### src/rtl/acc_cpu_sequencer.sv
// acc_cpu_sequencer: fetch/decode/execute controller for the accumulator CPU.
// Owns PC, IR, MBR and AC; drives a one-cycle-latency RAM and a combinational ALU.
module acc_cpu_sequencer #(
  parameter int ADDR_WIDTH = 28,
  parameter int DATA_WIDTH = 32,
  parameter logic [ADDR_WIDTH-1:0] RESET_PC = 'h100,
  parameter logic [3:0] ALU_ADD = 4'b0010,
  parameter logic [3:0] ALU_SUB = 4'b0110
) (
  input  logic                  clk,
  input  logic                  rst,
  input  logic                  start,
  output logic [ADDR_WIDTH-1:0] mem_addr,
  output logic                  mem_cs,
  output logic                  mem_we,
  output logic                  mem_oe,
  output logic [DATA_WIDTH-1:0] mem_wdata,
  input  logic [DATA_WIDTH-1:0] mem_rdata,
  output logic [DATA_WIDTH-1:0] alu_left,
  output logic [DATA_WIDTH-1:0] alu_right,
  output logic [3:0]            alu_control,
  input  logic [DATA_WIDTH-1:0] alu_out,
  output logic                  halted,
  output logic                  illegal,
  output logic [ADDR_WIDTH-1:0] pc_out,
  output logic [DATA_WIDTH-1:0] ac_out,
  output logic [31:0]           retired
);
  typedef enum logic [3:0] {
    IDLE, FETCH, FETCH_WAIT, DECODE, OPER_RD, OPER_WAIT, EXEC, OPER_WR, HALTED
  } state_t;

  state_t                state_q, state_d;
  logic [ADDR_WIDTH-1:0] pc_q, pc_d;
  logic [DATA_WIDTH-1:0] ir_q, ir_d, mbr_q, mbr_d, ac_q, ac_d;
  logic                  illegal_q, illegal_d;
  logic [31:0]           retired_q, retired_d;
  logic [3:0]            opcode;
  logic [ADDR_WIDTH-1:0] operand;
  logic                  ac_neg, ac_zero, skip_take;

  assign opcode  = ir_q[DATA_WIDTH-1 -: 4];
  assign operand = ir_q[ADDR_WIDTH-1:0];
  assign ac_neg  = ac_q[DATA_WIDTH-1];
  assign ac_zero = ac_q == '0;
  // Condition in IR[27:26]: 00 negative, 01 zero, 10 positive, 11 never.
  assign skip_take = ir_q[27:26] == 2'd0 ? ac_neg :
                     ir_q[27:26] == 2'd1 ? ac_zero :
                     ir_q[27:26] == 2'd2 ? !ac_neg && !ac_zero : 1'b0;

  always_ff @(posedge clk or posedge rst) begin
    if (rst) begin
      state_q   <= IDLE;
      pc_q      <= RESET_PC;
      ir_q      <= '0;
      mbr_q     <= '0;
      ac_q      <= '0;
      illegal_q <= 1'b0;
      retired_q <= '0;
    end else begin
      state_q   <= state_d;
      pc_q      <= pc_d;
      ir_q      <= ir_d;
      mbr_q     <= mbr_d;
      ac_q      <= ac_d;
      illegal_q <= illegal_d;
      retired_q <= retired_d;
    end
  end

  always_comb begin
    state_d     = state_q;
    pc_d        = pc_q;
    ir_d        = ir_q;
    mbr_d       = mbr_q;
    ac_d        = ac_q;
    illegal_d   = illegal_q;
    retired_d   = retired_q;
    mem_cs      = 1'b0;
    mem_we      = 1'b0;
    mem_oe      = 1'b0;
    mem_addr    = pc_q;
    mem_wdata   = ac_q;
    alu_control = ALU_ADD;
    case (state_q)
      IDLE: state_d = start ? FETCH : IDLE;
      FETCH: begin
        mem_cs  = 1'b1;
        mem_oe  = 1'b1;
        state_d = FETCH_WAIT;
      end
      FETCH_WAIT: begin
        ir_d    = mem_rdata;
        pc_d    = pc_q + ADDR_WIDTH'(1);
        state_d = DECODE;
      end
      DECODE: begin
        state_d = FETCH;
        case (opcode)
          4'd0, 4'd2, 4'd3: state_d = OPER_RD;
          4'd1: state_d = OPER_WR;
          4'd4: begin
            pc_d      = skip_take ? pc_q + ADDR_WIDTH'(1) : pc_q;
            retired_d = retired_q + 32'd1;
          end
          4'd5: begin
            pc_d      = operand;
            retired_d = retired_q + 32'd1;
          end
          4'd6: begin
            ac_d      = '0;
            retired_d = retired_q + 32'd1;
          end
          4'd7: begin
            state_d   = HALTED;
            retired_d = retired_q + 32'd1;
          end
          default: begin
            state_d   = HALTED;
            illegal_d = 1'b1;
          end
        endcase
      end
      OPER_RD: begin
        mem_addr = operand;
        mem_cs   = 1'b1;
        mem_oe   = 1'b1;
        state_d  = OPER_WAIT;
      end
      OPER_WAIT: begin
        mbr_d     = mem_rdata;
        ac_d      = opcode == 4'd0 ? mem_rdata : ac_q;
        retired_d = opcode == 4'd0 ? retired_q + 32'd1 : retired_q;
        state_d   = opcode == 4'd0 ? FETCH : EXEC;
      end
      EXEC: begin
        alu_control = opcode == 4'd3 ? ALU_SUB : ALU_ADD;
        ac_d        = alu_out;
        retired_d   = retired_q + 32'd1;
        state_d     = FETCH;
      end
      OPER_WR: begin
        mem_addr  = operand;
        mem_cs    = 1'b1;
        mem_we    = 1'b1;
        retired_d = retired_q + 32'd1;
        state_d   = FETCH;
      end
      HALTED: state_d = HALTED;
      default: state_d = IDLE;
    endcase
  end

  assign alu_left  = ac_q;
  assign alu_right = mbr_q;
  assign halted    = state_q == HALTED;
  assign illegal   = illegal_q;
  assign pc_out    = pc_q;
  assign ac_out    = ac_q;
  assign retired   = retired_q;
endmodule

### config.mk
export PLATFORM = asap7
export DESIGN_NAME = acc_cpu_sequencer
export DESIGN_NICKNAME = d
export VERILOG_FILES = /design/src/rtl/acc_cpu_sequencer.sv
export SDC_FILE = /design/constraint.sdc
export NUM_CORES = 1
export LEC_CHECK = 0
export BUFFER_PORTS_ARGS = -buffer_cell BUFx2_ASAP7_75t_R
export CAP_MARGIN = 20
export CORE_ASPECT_RATIO = 0.7
export CORE_MARGIN = 3
export CORE_UTILIZATION = 60
export CORNER = TC
export CTS_BUF_LIST = BUFx4_ASAP7_75t_R BUFx8_ASAP7_75t_R
export DETAILED_ROUTE_END_ITERATION = 16
export GPL_ROUTABILITY_DRIVEN = 0
export PLACE_DENSITY = 0.9
export SLEW_MARGIN = 0
export SYNTH_ARGS = -nofsm -noshare
export SYNTH_HDL_FRONTEND = slang
export SYNTH_SLANG_ARGS = --single-unit
### constraint.sdc
# times in ps, capacitances in fF
create_clock -name clk -period 1180 [get_ports clk]
set_input_delay 236 -clock clk [delete_from_list [all_inputs] [get_ports clk]]
set_output_delay 236 -clock clk [all_outputs]
set_load 5 [all_outputs]
==> Implementation_results.wiki, run 1 <==
{| class="wikitable"
! Metric !! Value
|-
| Run status || complete, no violations
|-
| Highest Clock Rate || 1440 MHz
|-
| Post-placement worst setup slack || 585 ps
|-
| Fin. max-slew vios || 0
|-
| Number of buffers created by CTS || 17
|-
| Relative contribution of the clock network to total power || 12.7%
|-
| Final setup viols || 0
|-
| Layout cell share with drive strength beyond 1 || 40.0%
|-
| Clock transition at the register clock pins on the worst setup and hold paths after CTS || 18 ps
|-
| Cell Int Power || 0.000493 W
|-
| Post-layout nets || 1403
|-
| Max-cap violations || 0
|-
| Power share of the combinational group || 57.8%
|-
| End of the worst register-to-register path || pc_out[27]
|-
| RSZ-0062 raised after global routing || false
|-
| CTS root buffer || BUFx4_ASAP7_75t_R
|-
| Sequential area share after synthesis || 43.4%
|-
| Count of boundary I/O pins || 292
|-
| Via count of the first global-routing pass || 9920
|-
| Via-per-instance ratio || 7.83
|-
| Post-synthesis register bit count || 161
|-
| Final Hold Violating Endpoints || 0
|-
| Port-buffer cells || 288
|-
| Crit Reg-Reg Startpoint || state_q[0]
|-
| Setup slack on the worst flop-to-flop path || 670 ps
|-
| Type of destination of the critical path || primary output
|-
| YS warnings || 1
|-
| Final worst setup slack || 488 ps
|-
| Detail Route M4 WL || 749 µm
|-
| Data arrival time of the critical path || 456 ps
|-
| M3 routed WL || 1870 µm
|-
| Die Footprint || 457 µm²
|-
| Peak supply drop || 0.00175 V
|-
| Post-Route Setup TNS || 0 ps
|-
| Total global-route track usage || 10.6%
|-
| Initial core utilization || 62.1%
|-
| DR pass1 iterations || 4
|-
| Remaining Overflow, GRT || 0
|-
| Number of distinct library cell variants in the gate-level netlist after synthesis || 40
|-
| Slew Limit Headroom || 21.6%
|-
| Global-route wire length before repair || 6110 µm
|-
| Startpoint-to-endpoint class of the critical path || register to primary output
|-
| Worst reg2reg path depth || 7
|-
| Worst path required time || 944 ps
|-
| # Post-CTS Setup Buffers || 0
|-
| Power density over the cells || 5740 nW/µm²
|-
| Post-route worst hold slack || 64.2 ps
|-
| Count of hold-fix buffers inserted at cts || 0
|-
| Commonest non-fill, non-tap cell in the layout || BUFx2_ASAP7_75t_R
|-
| Final HPWL from detailed placement || 3260 µm
|-
| Highest-count cells in the layout ignoring fill and taps || BUFx2_ASAP7_75t_R, TIEHIx1_ASAP7_75t_R, DFFASRHQNx1_ASAP7_75t_R
|-
| Number of antenna-violating nets in the routed design || 0
|-
| Total number of vias || 11.3k
|-
| Start point of the worst hold path || pc_out[27]
|-
| Hold path cells || 1
|-
| Horizontal die dimension || 24.3 µm
|-
| Hold Crit Class || register to register
|-
| Std-Cell Core Area || 227 µm²
|-
| Worst clock skew || 5.68 ps
|-
| Type of origin of the critical path || register
|-
| CTS tree || done
|-
| Minimum clock period after layout || 692 ps
|-
| Count of routing violations after the opening detailed-route iteration || 391
|-
| Tcrit/Tclk final || 58.7%
|-
| Maximum number of pins on one net before global-route repair || 108
|-
| Static Leakage || 124 nW
|-
| Mapped cell area || 141 µm²
|-
| Sink of the worst hold path || pc_out[27]
|-
| Crit Path Max Fanout || 35
|-
| DRC violation count after routing || 0
|-
| Sinks on Clock Net || 161
|-
| Switching portion of total power || 48.6%
|-
| Source-to-sink clock delay at the later pin of the worst-skew pair || 82 ps
|-
| Area growth syn-to-layout || 18.6%
|-
| Share of the core filled with cells in the final layout || 73.6%
|-
| Number of resized instances in the post-cts repair step || 0
|-
| Post-Synthesis Mean Instance Area || 0.141 µm²
|-
| Wire length the detailed router placed on M2 || 1260 µm
|-
| Slew at the pin with the worst max-slew slack || 251 ps
|-
| Chip Height || 18.8 µm
|-
| Maximum number of buffers from clock root to sink || 2
|-
| Antenna Diode Count || 0
|-
| Routed Wire Length || 4180 µm
|-
| Detailed-route wire length per cell || 2.90 µm
|-
| Cell Rows || 46
|-
| Part of the total power dissipated in sequential elements || 29.5%
|-
| Synth Instances || 998
|-
| Net switching power of the design || 0.000465 W
|-
| CTS HTree Levels || 4
|}
[layout make-up]
type | count | area, µm²
clock buffer | 20 | 3.35
clock inverter | 12 | 1.21
tap | 92 | 2.68
multi-input combinational | 552 | 62.6
sequential | 161 | 61.0
tie | 164 | 7.17
fill | 1151 | 59.9
inverter | 143 | 6.30
timing repair buffer | 297 | 22.5
[state kept, by name, summed over array words and instances, names as in the netlist]
register / flops
retired: 32
pc_out: 28
alu_right: 32
ir_q: 32
state_q: 4
illegal: 1
ac_out: 32
[cell families after synthesis]
kind of cell	count (synthesis)	synth area share, %
buffers and inverters	283	12.1
XOR/XNOR	29	3.34
AO/OA/AOI/OAI	312	26.7
flip-flops	161	43.4
other	2	0.0622
AND/OR/NAND/NOR	211	14.5
[power groups by stage]
stage / clock [W] / sequential [W] / combinational, W
5_1_grt: 0.000128 / 0.000285 / 0.000575
6_report: 0.000122 / 0.000282 / 0.000554
3_3_place_gp: 0 / 0.000284 / 0.000548
4_1_cts: 0.000122 / 0.000281 / 0.000556
2_1_floorplan: 0 / 0.000263 / 0.000470
3_5_place_dp: 0 / 0.000285 / 0.000554
[cells in the mapped netlist]
| master | count | area [µm²] |
|---|---|---|
| AO22x1_ASAP7_75t_R | 3 | 0.394 |
| DFFASRHQNx1_ASAP7_75t_R | 161 | 61.0 |
| OR2x2_ASAP7_75t_R | 6 | 0.525 |
| AOI22x1_ASAP7_75t_R | 2 | 0.292 |
| AOI21x1_ASAP7_75t_R | 24 | 2.80 |
| XNOR2x1_ASAP7_75t_R | 3 | 0.525 |
| OR5x1_ASAP7_75t_R | 10 | 1.17 |
| OR5x2_ASAP7_75t_R | 1 | 0.131 |
| AO33x2_ASAP7_75t_R | 2 | 0.292 |
| AO32x1_ASAP7_75t_R | 7 | 0.816 |
| BUFx2_ASAP7_75t_R | 124 | 9.04 |
| BUFx3_ASAP7_75t_R | 11 | 0.962 |
| BUFx6f_ASAP7_75t_R | 4 | 0.583 |
| OAI22x1_ASAP7_75t_R | 18 | 2.62 |
| TIELOx1_ASAP7_75t_R | 1 | 0.0437 |
| XNOR2x2_ASAP7_75t_R | 24 | 3.85 |
| NOR3x1_ASAP7_75t_R | 2 | 0.321 |
| AO211x2_ASAP7_75t_R | 1 | 0.233 |
| AO21x1_ASAP7_75t_R | 52 | 4.55 |
| XOR2x2_ASAP7_75t_R | 2 | 0.321 |
| TIEHIx1_ASAP7_75t_R | 1 | 0.0437 |
| AND3x1_ASAP7_75t_R | 34 | 2.97 |
| OAI21x1_ASAP7_75t_R | 14 | 1.63 |
| AO31x2_ASAP7_75t_R | 1 | 0.233 |
| INVx1_ASAP7_75t_R | 143 | 6.25 |
| OA22x2_ASAP7_75t_R | 7 | 1.02 |
| OA31x2_ASAP7_75t_R | 24 | 5.25 |
| BUFx4f_ASAP7_75t_R | 1 | 0.117 |
| NAND3x1_ASAP7_75t_R | 3 | 0.481 |
| AND4x1_ASAP7_75t_R | 10 | 1.02 |
| OR3x1_ASAP7_75t_R | 37 | 3.24 |
| NAND2x2_ASAP7_75t_R | 1 | 0.146 |
| OR4x1_ASAP7_75t_R | 27 | 2.76 |
| AND5x2_ASAP7_75t_R | 2 | 0.583 |
| NAND2x1_ASAP7_75t_R | 48 | 4.20 |
| AND5x1_ASAP7_75t_R | 6 | 0.700 |
| AO221x1_ASAP7_75t_R | 32 | 4.67 |
| AND2x2_ASAP7_75t_R | 13 | 1.14 |
| NOR2x1_ASAP7_75t_R | 11 | 0.962 |
| OA21x2_ASAP7_75t_R | 125 | 12.8 |
[worst max-delay path: stages, from the launching register on]
cell,delay (ps)
DFFASRHQNx1_ASAP7_75t_R,127
XOR2x2_ASAP7_75t_R,61
OR3x1_ASAP7_75t_R,31
BUFx3_ASAP7_75t_R,52
NAND2x1_ASAP7_75t_R,28
OA21x2_ASAP7_75t_R,25
BUFx2_ASAP7_75t_R,28
[worst max-delay path by stage]
| stage | start | to | slack, ps | cells after the start |
|---|---|---|---|---|
| 6_report | state_q[0] | mem_addr[26] | 488 | 6 |
| 5_1_grt | state_q[0] | mem_addr[21] | 473 | 6 |
| 3_3_place_gp | state_q[0] | alu_control[2] | 590 | 3 |
| 4_1_cts | state_q[0] | mem_addr[21] | 496 | 6 |
| 3_5_place_dp | state_q[0] | mem_addr[21] | 585 | 6 |
| 2_1_floorplan | rst | pc_out[8] | 332 | 1 |
[metal layers]
layer / vias to the layer above / part of all wire (%) / global-route usage, %
M1: 3887 / - / -
M5: 2 / 7.2 / 4.88
M4: 225 / 18 / 6.31
M7: - / 0 / 0
M6: 0 / 0.072 / 0
M2: 6083 / 30 / 22.0
M3: 1082 / 45 / 19.2
[per-stage QoR]
step,total power (W),cell area [µm²],cells
floorplan,0.000733,148,1160
global placement,0.000832,161,1407
detailed placement,0.000839,161,1407
CTS,0.000959,166,1439
global route,0.000988,167,1441
finish,0.000958,167,1441
Power figures use the tool's default switching activity.
==> run 2, diff against run 1 <==
--- a/config.mk
+++ b/config.mk
@@ -9,12 +9,12 @@
 export CAP_MARGIN = 20
 export CORE_ASPECT_RATIO = 0.7
 export CORE_MARGIN = 3
-export CORE_UTILIZATION = 60
+export CORE_UTILIZATION = 50
 export CORNER = TC
 export CTS_BUF_LIST = BUFx4_ASAP7_75t_R BUFx8_ASAP7_75t_R
 export DETAILED_ROUTE_END_ITERATION = 16
 export GPL_ROUTABILITY_DRIVEN = 0
-export PLACE_DENSITY = 0.9
+export PLACE_DENSITY = 0.8
 export SLEW_MARGIN = 0
 export SYNTH_ARGS = -nofsm -noshare
 export SYNTH_HDL_FRONTEND = slang
==> constraint.sdc (replaced) <==
# times in ps, capacitances in fF
create_clock -name clk -period 590 [get_ports clk]
set_input_delay 118 -clock clk [delete_from_list [all_inputs] [get_ports clk]]
set_output_delay 118 -clock clk [all_outputs]
set_load 5 [all_outputs]
==> run 2 against run 1 <==
  * Clock power is 110% higher
  * Wire length is 2.3% higher
  * Sequential power is 99% higher
  * Global-route usage is 1.1 points lower
  * Setup slack worse by 430 ps
  * Combinational power is 100% higher
  * Via count is 1.1% higher
  * Final cell count is 1.2% higher
  * Largest cell class unchanged
  * Highest routed layer unchanged
==> Implementation_results.wiki, run 2 (synthesis results as in run 1) <==
{| class="wikitable"
! Metric !! Value
|-
| Global-route wire length before repair || 6150 µm
|-
| Post-Route Setup TNS || 0 ps
|-
| DR pass1 iterations || 4
|-
| Total global-route track usage || 9.49%
|-
| Clock transition at the register clock pins on the worst setup and hold paths after CTS || 18 ps
|-
| Sinks on Clock Net || 161
|-
| Total number of vias || 11.4k
|-
| Storage element area || 61.0 µm²
|-
| Via-per-instance ratio || 7.82
|-
| Worst path required time || 472 ps
|-
| Critical Path Sink || alu_control[2]
|-
| Timing startpoint of the critical path || state_q[2]
|-
| Post-layout nets || 1410
|-
| Highest Clock Rate || 1880 MHz
|-
| Highest-count cells in the layout ignoring fill and taps || BUFx2_ASAP7_75t_R, TIEHIx1_ASAP7_75t_R, DFFASRHQNx1_ASAP7_75t_R
|-
| CTS tree || done
|-
| Type of destination of the critical path || primary output
|-
| CTS HTree Levels || 4
|-
| Crit Reg-Reg Startpoint || state_q[0]
|-
| Start point of the worst hold path || mem_rdata[1]
|-
| DRC violation count after routing || 0
|-
| Remaining Overflow, GRT || 0
|-
| Max-cap violations || 0
|-
| Fin. max-slew vios || 0
|-
| Slew Limit Headroom || 24.0%
|-
| Routed Wire Length || 4280 µm
|-
| Combined area of the multi-input logic cells || 62.6 µm²
|-
| Static Leakage || 125 nW
|-
| Number of buffers created by CTS || 17
|-
| Layout cell share with drive strength beyond 1 || 40.3%
|-
| Count of routing violations after the opening detailed-route iteration || 315
|-
| Area growth syn-to-layout || 18.8%
|-
| Count of filler cells inserted in the layout || 1447
|-
| Share of the core filled with cells in the final layout || 60.7%
|-
| Number of antenna-violating nets in the routed design || 0
|-
| Horizontal die dimension || 26.0 µm
|-
| Detail Route M4 WL || 702 µm
|-
| Final worst setup slack || 56.8 ps
|-
| Port-buffer cells || 288
|-
| Final HPWL from detailed placement || 3350 µm
|-
| Data arrival time of the critical path || 415 ps
|-
| Maximum number of pins on one net before global-route repair || 92
|-
| CTS root buffer || BUFx4_ASAP7_75t_R
|-
| Worst reg2reg path depth || 7
|-
| Std-Cell Core Area || 275 µm²
|-
| Startpoint-to-endpoint class of the critical path || register to primary output
|-
| M3 routed WL || 1880 µm
|-
| Wire length the detailed router placed on M2 || 1350 µm
|-
| Worst clock skew || 8.62 ps
|-
| Slew at the pin with the worst max-slew slack || 243 ps
|-
| Peak supply drop || 0.00348 V
|-
| Count of hold-fix buffers inserted at cts || 0
|-
| Detailed-route wire length per cell || 2.93 µm
|-
| Final Hold Violating Endpoints || 0
|-
| Count of boundary I/O pins || 292
|-
| Type of origin of the critical path || register
|-
| # Post-CTS Setup Buffers || 0
|-
| Tcrit/Tclk final || 90.4%
|-
| Run status || complete, no violations
|-
| Final setup viols || 0
|-
| Maximum number of buffers from clock root to sink || 2
|-
| Commonest non-fill, non-tap cell in the layout || BUFx2_ASAP7_75t_R
|-
| End of the worst register-to-register path || pc_out[26]
|-
| Hold path cells || 2
|-
| Antenna Diode Count || 0
|-
| Power density over the cells || 11500 nW/µm²
|-
| Die Footprint || 522 µm²
|-
| Hold Crit Class || input port to register
|-
| Via count of the first global-routing pass || 9847
|-
| Setup slack on the worst flop-to-flop path || 137 ps
|-
| Number of resized instances in the post-cts repair step || 0
|-
| Chip Height || 20.0 µm
|-
| RSZ-0062 raised after global routing || false
|-
| Minimum clock period after layout || 533 ps
|-
| Initial core utilization || 51.1%
|-
| Source-to-sink clock delay at the later pin of the worst-skew pair || 84 ps
|-
| Post-placement worst setup slack || 148 ps
|-
| Cell Rows || 51
|-
| Crit Path Max Fanout || 43
|}
-- run 2: changes by cell type in the layout (fill, tap and decap cells not counted) --
cell                      before  now
BUFx3_ASAP7_75t_R              7   14
INVx2_ASAP7_75t_R              2    0
BUFx24_ASAP7_75t_R             2    0
CKINVDCx5p33_ASAP7_75t_R       1    0
BUFx8_ASAP7_75t_R             18   20
BUFx4_ASAP7_75t_R              2    4
BUFx6f_ASAP7_75t_R             0    2
INVx3_ASAP7_75t_R              3    6
INVx4_ASAP7_75t_R              5    1
-- run 2: how the worst min path moves through the flow --
stage / end
6_report: alu_right[1]
5_1_grt: ir_q[2]
2_1_floorplan: retired[24]
3_3_place_gp: retired[24]
3_5_place_dp: pc_out[27]
4_1_cts: alu_right[28]
-- run 2: metrics by stage --
stage | std cells | total power (W) | hold WS, ps | area, µm²
4_1_cts | 1458 | 0.00194 | 61.1 | 167
2_1_floorplan | 1160 | 0.00146 | 59.9 | 148
5_1_grt | 1458 | 0.00199 | 55.1 | 167
3_3_place_gp | 1426 | 0.00167 | 63.1 | 163
3_5_place_dp | 1426 | 0.00168 | 64.0 | 163
6_report | 1458 | 0.00193 | 62.4 | 167
-- run 2: routing by layer --
layer | global-route usage [%] | share of wire, %
M2 | 20.2 | 32
M6 | 0 | 0.070
M5 | 4.35 | 8.1
M3 | 17.0 | 44
M4 | 5.48 | 16
M7 | 0 | 0
-- run 2: cell type report --
cell class                      instances  share of cell area [%]
Inverter                              143                    3.77
Clock inverter                          8                   0.384
Tap cell                              102                    1.78
Timing Repair Buffer                  304                    13.5
Clock buffer                           24                    2.34
Multi-Input combinational cell        552                    37.5
Tie cell                              164                    4.29
Sequential cell                       161                    36.5
-- run 2: critical path: stages, from the launching register on --
cell and delay [ps]:
DFFASRHQNx1_ASAP7_75t_R 90, INVx1_ASAP7_75t_R 32, AND2x2_ASAP7_75t_R 88, AND3x1_ASAP7_75t_R 44
AND5x1_ASAP7_75t_R 43, BUFx2_ASAP7_75t_R 31
-- run 2: where the power goes --
part | internal [W] | total, W | leakage (nW) | switching, W
combinational | 0.000421 | 0.00111 | 92.4 | 0.000692
sequential | 0.000450 | 0.000561 | 26.5 | 0.000111
clock | 0.000132 | 0.000252 | 5.97 | 0.000121
total | 0.00100 | 0.00193 | 125 | 0.000924
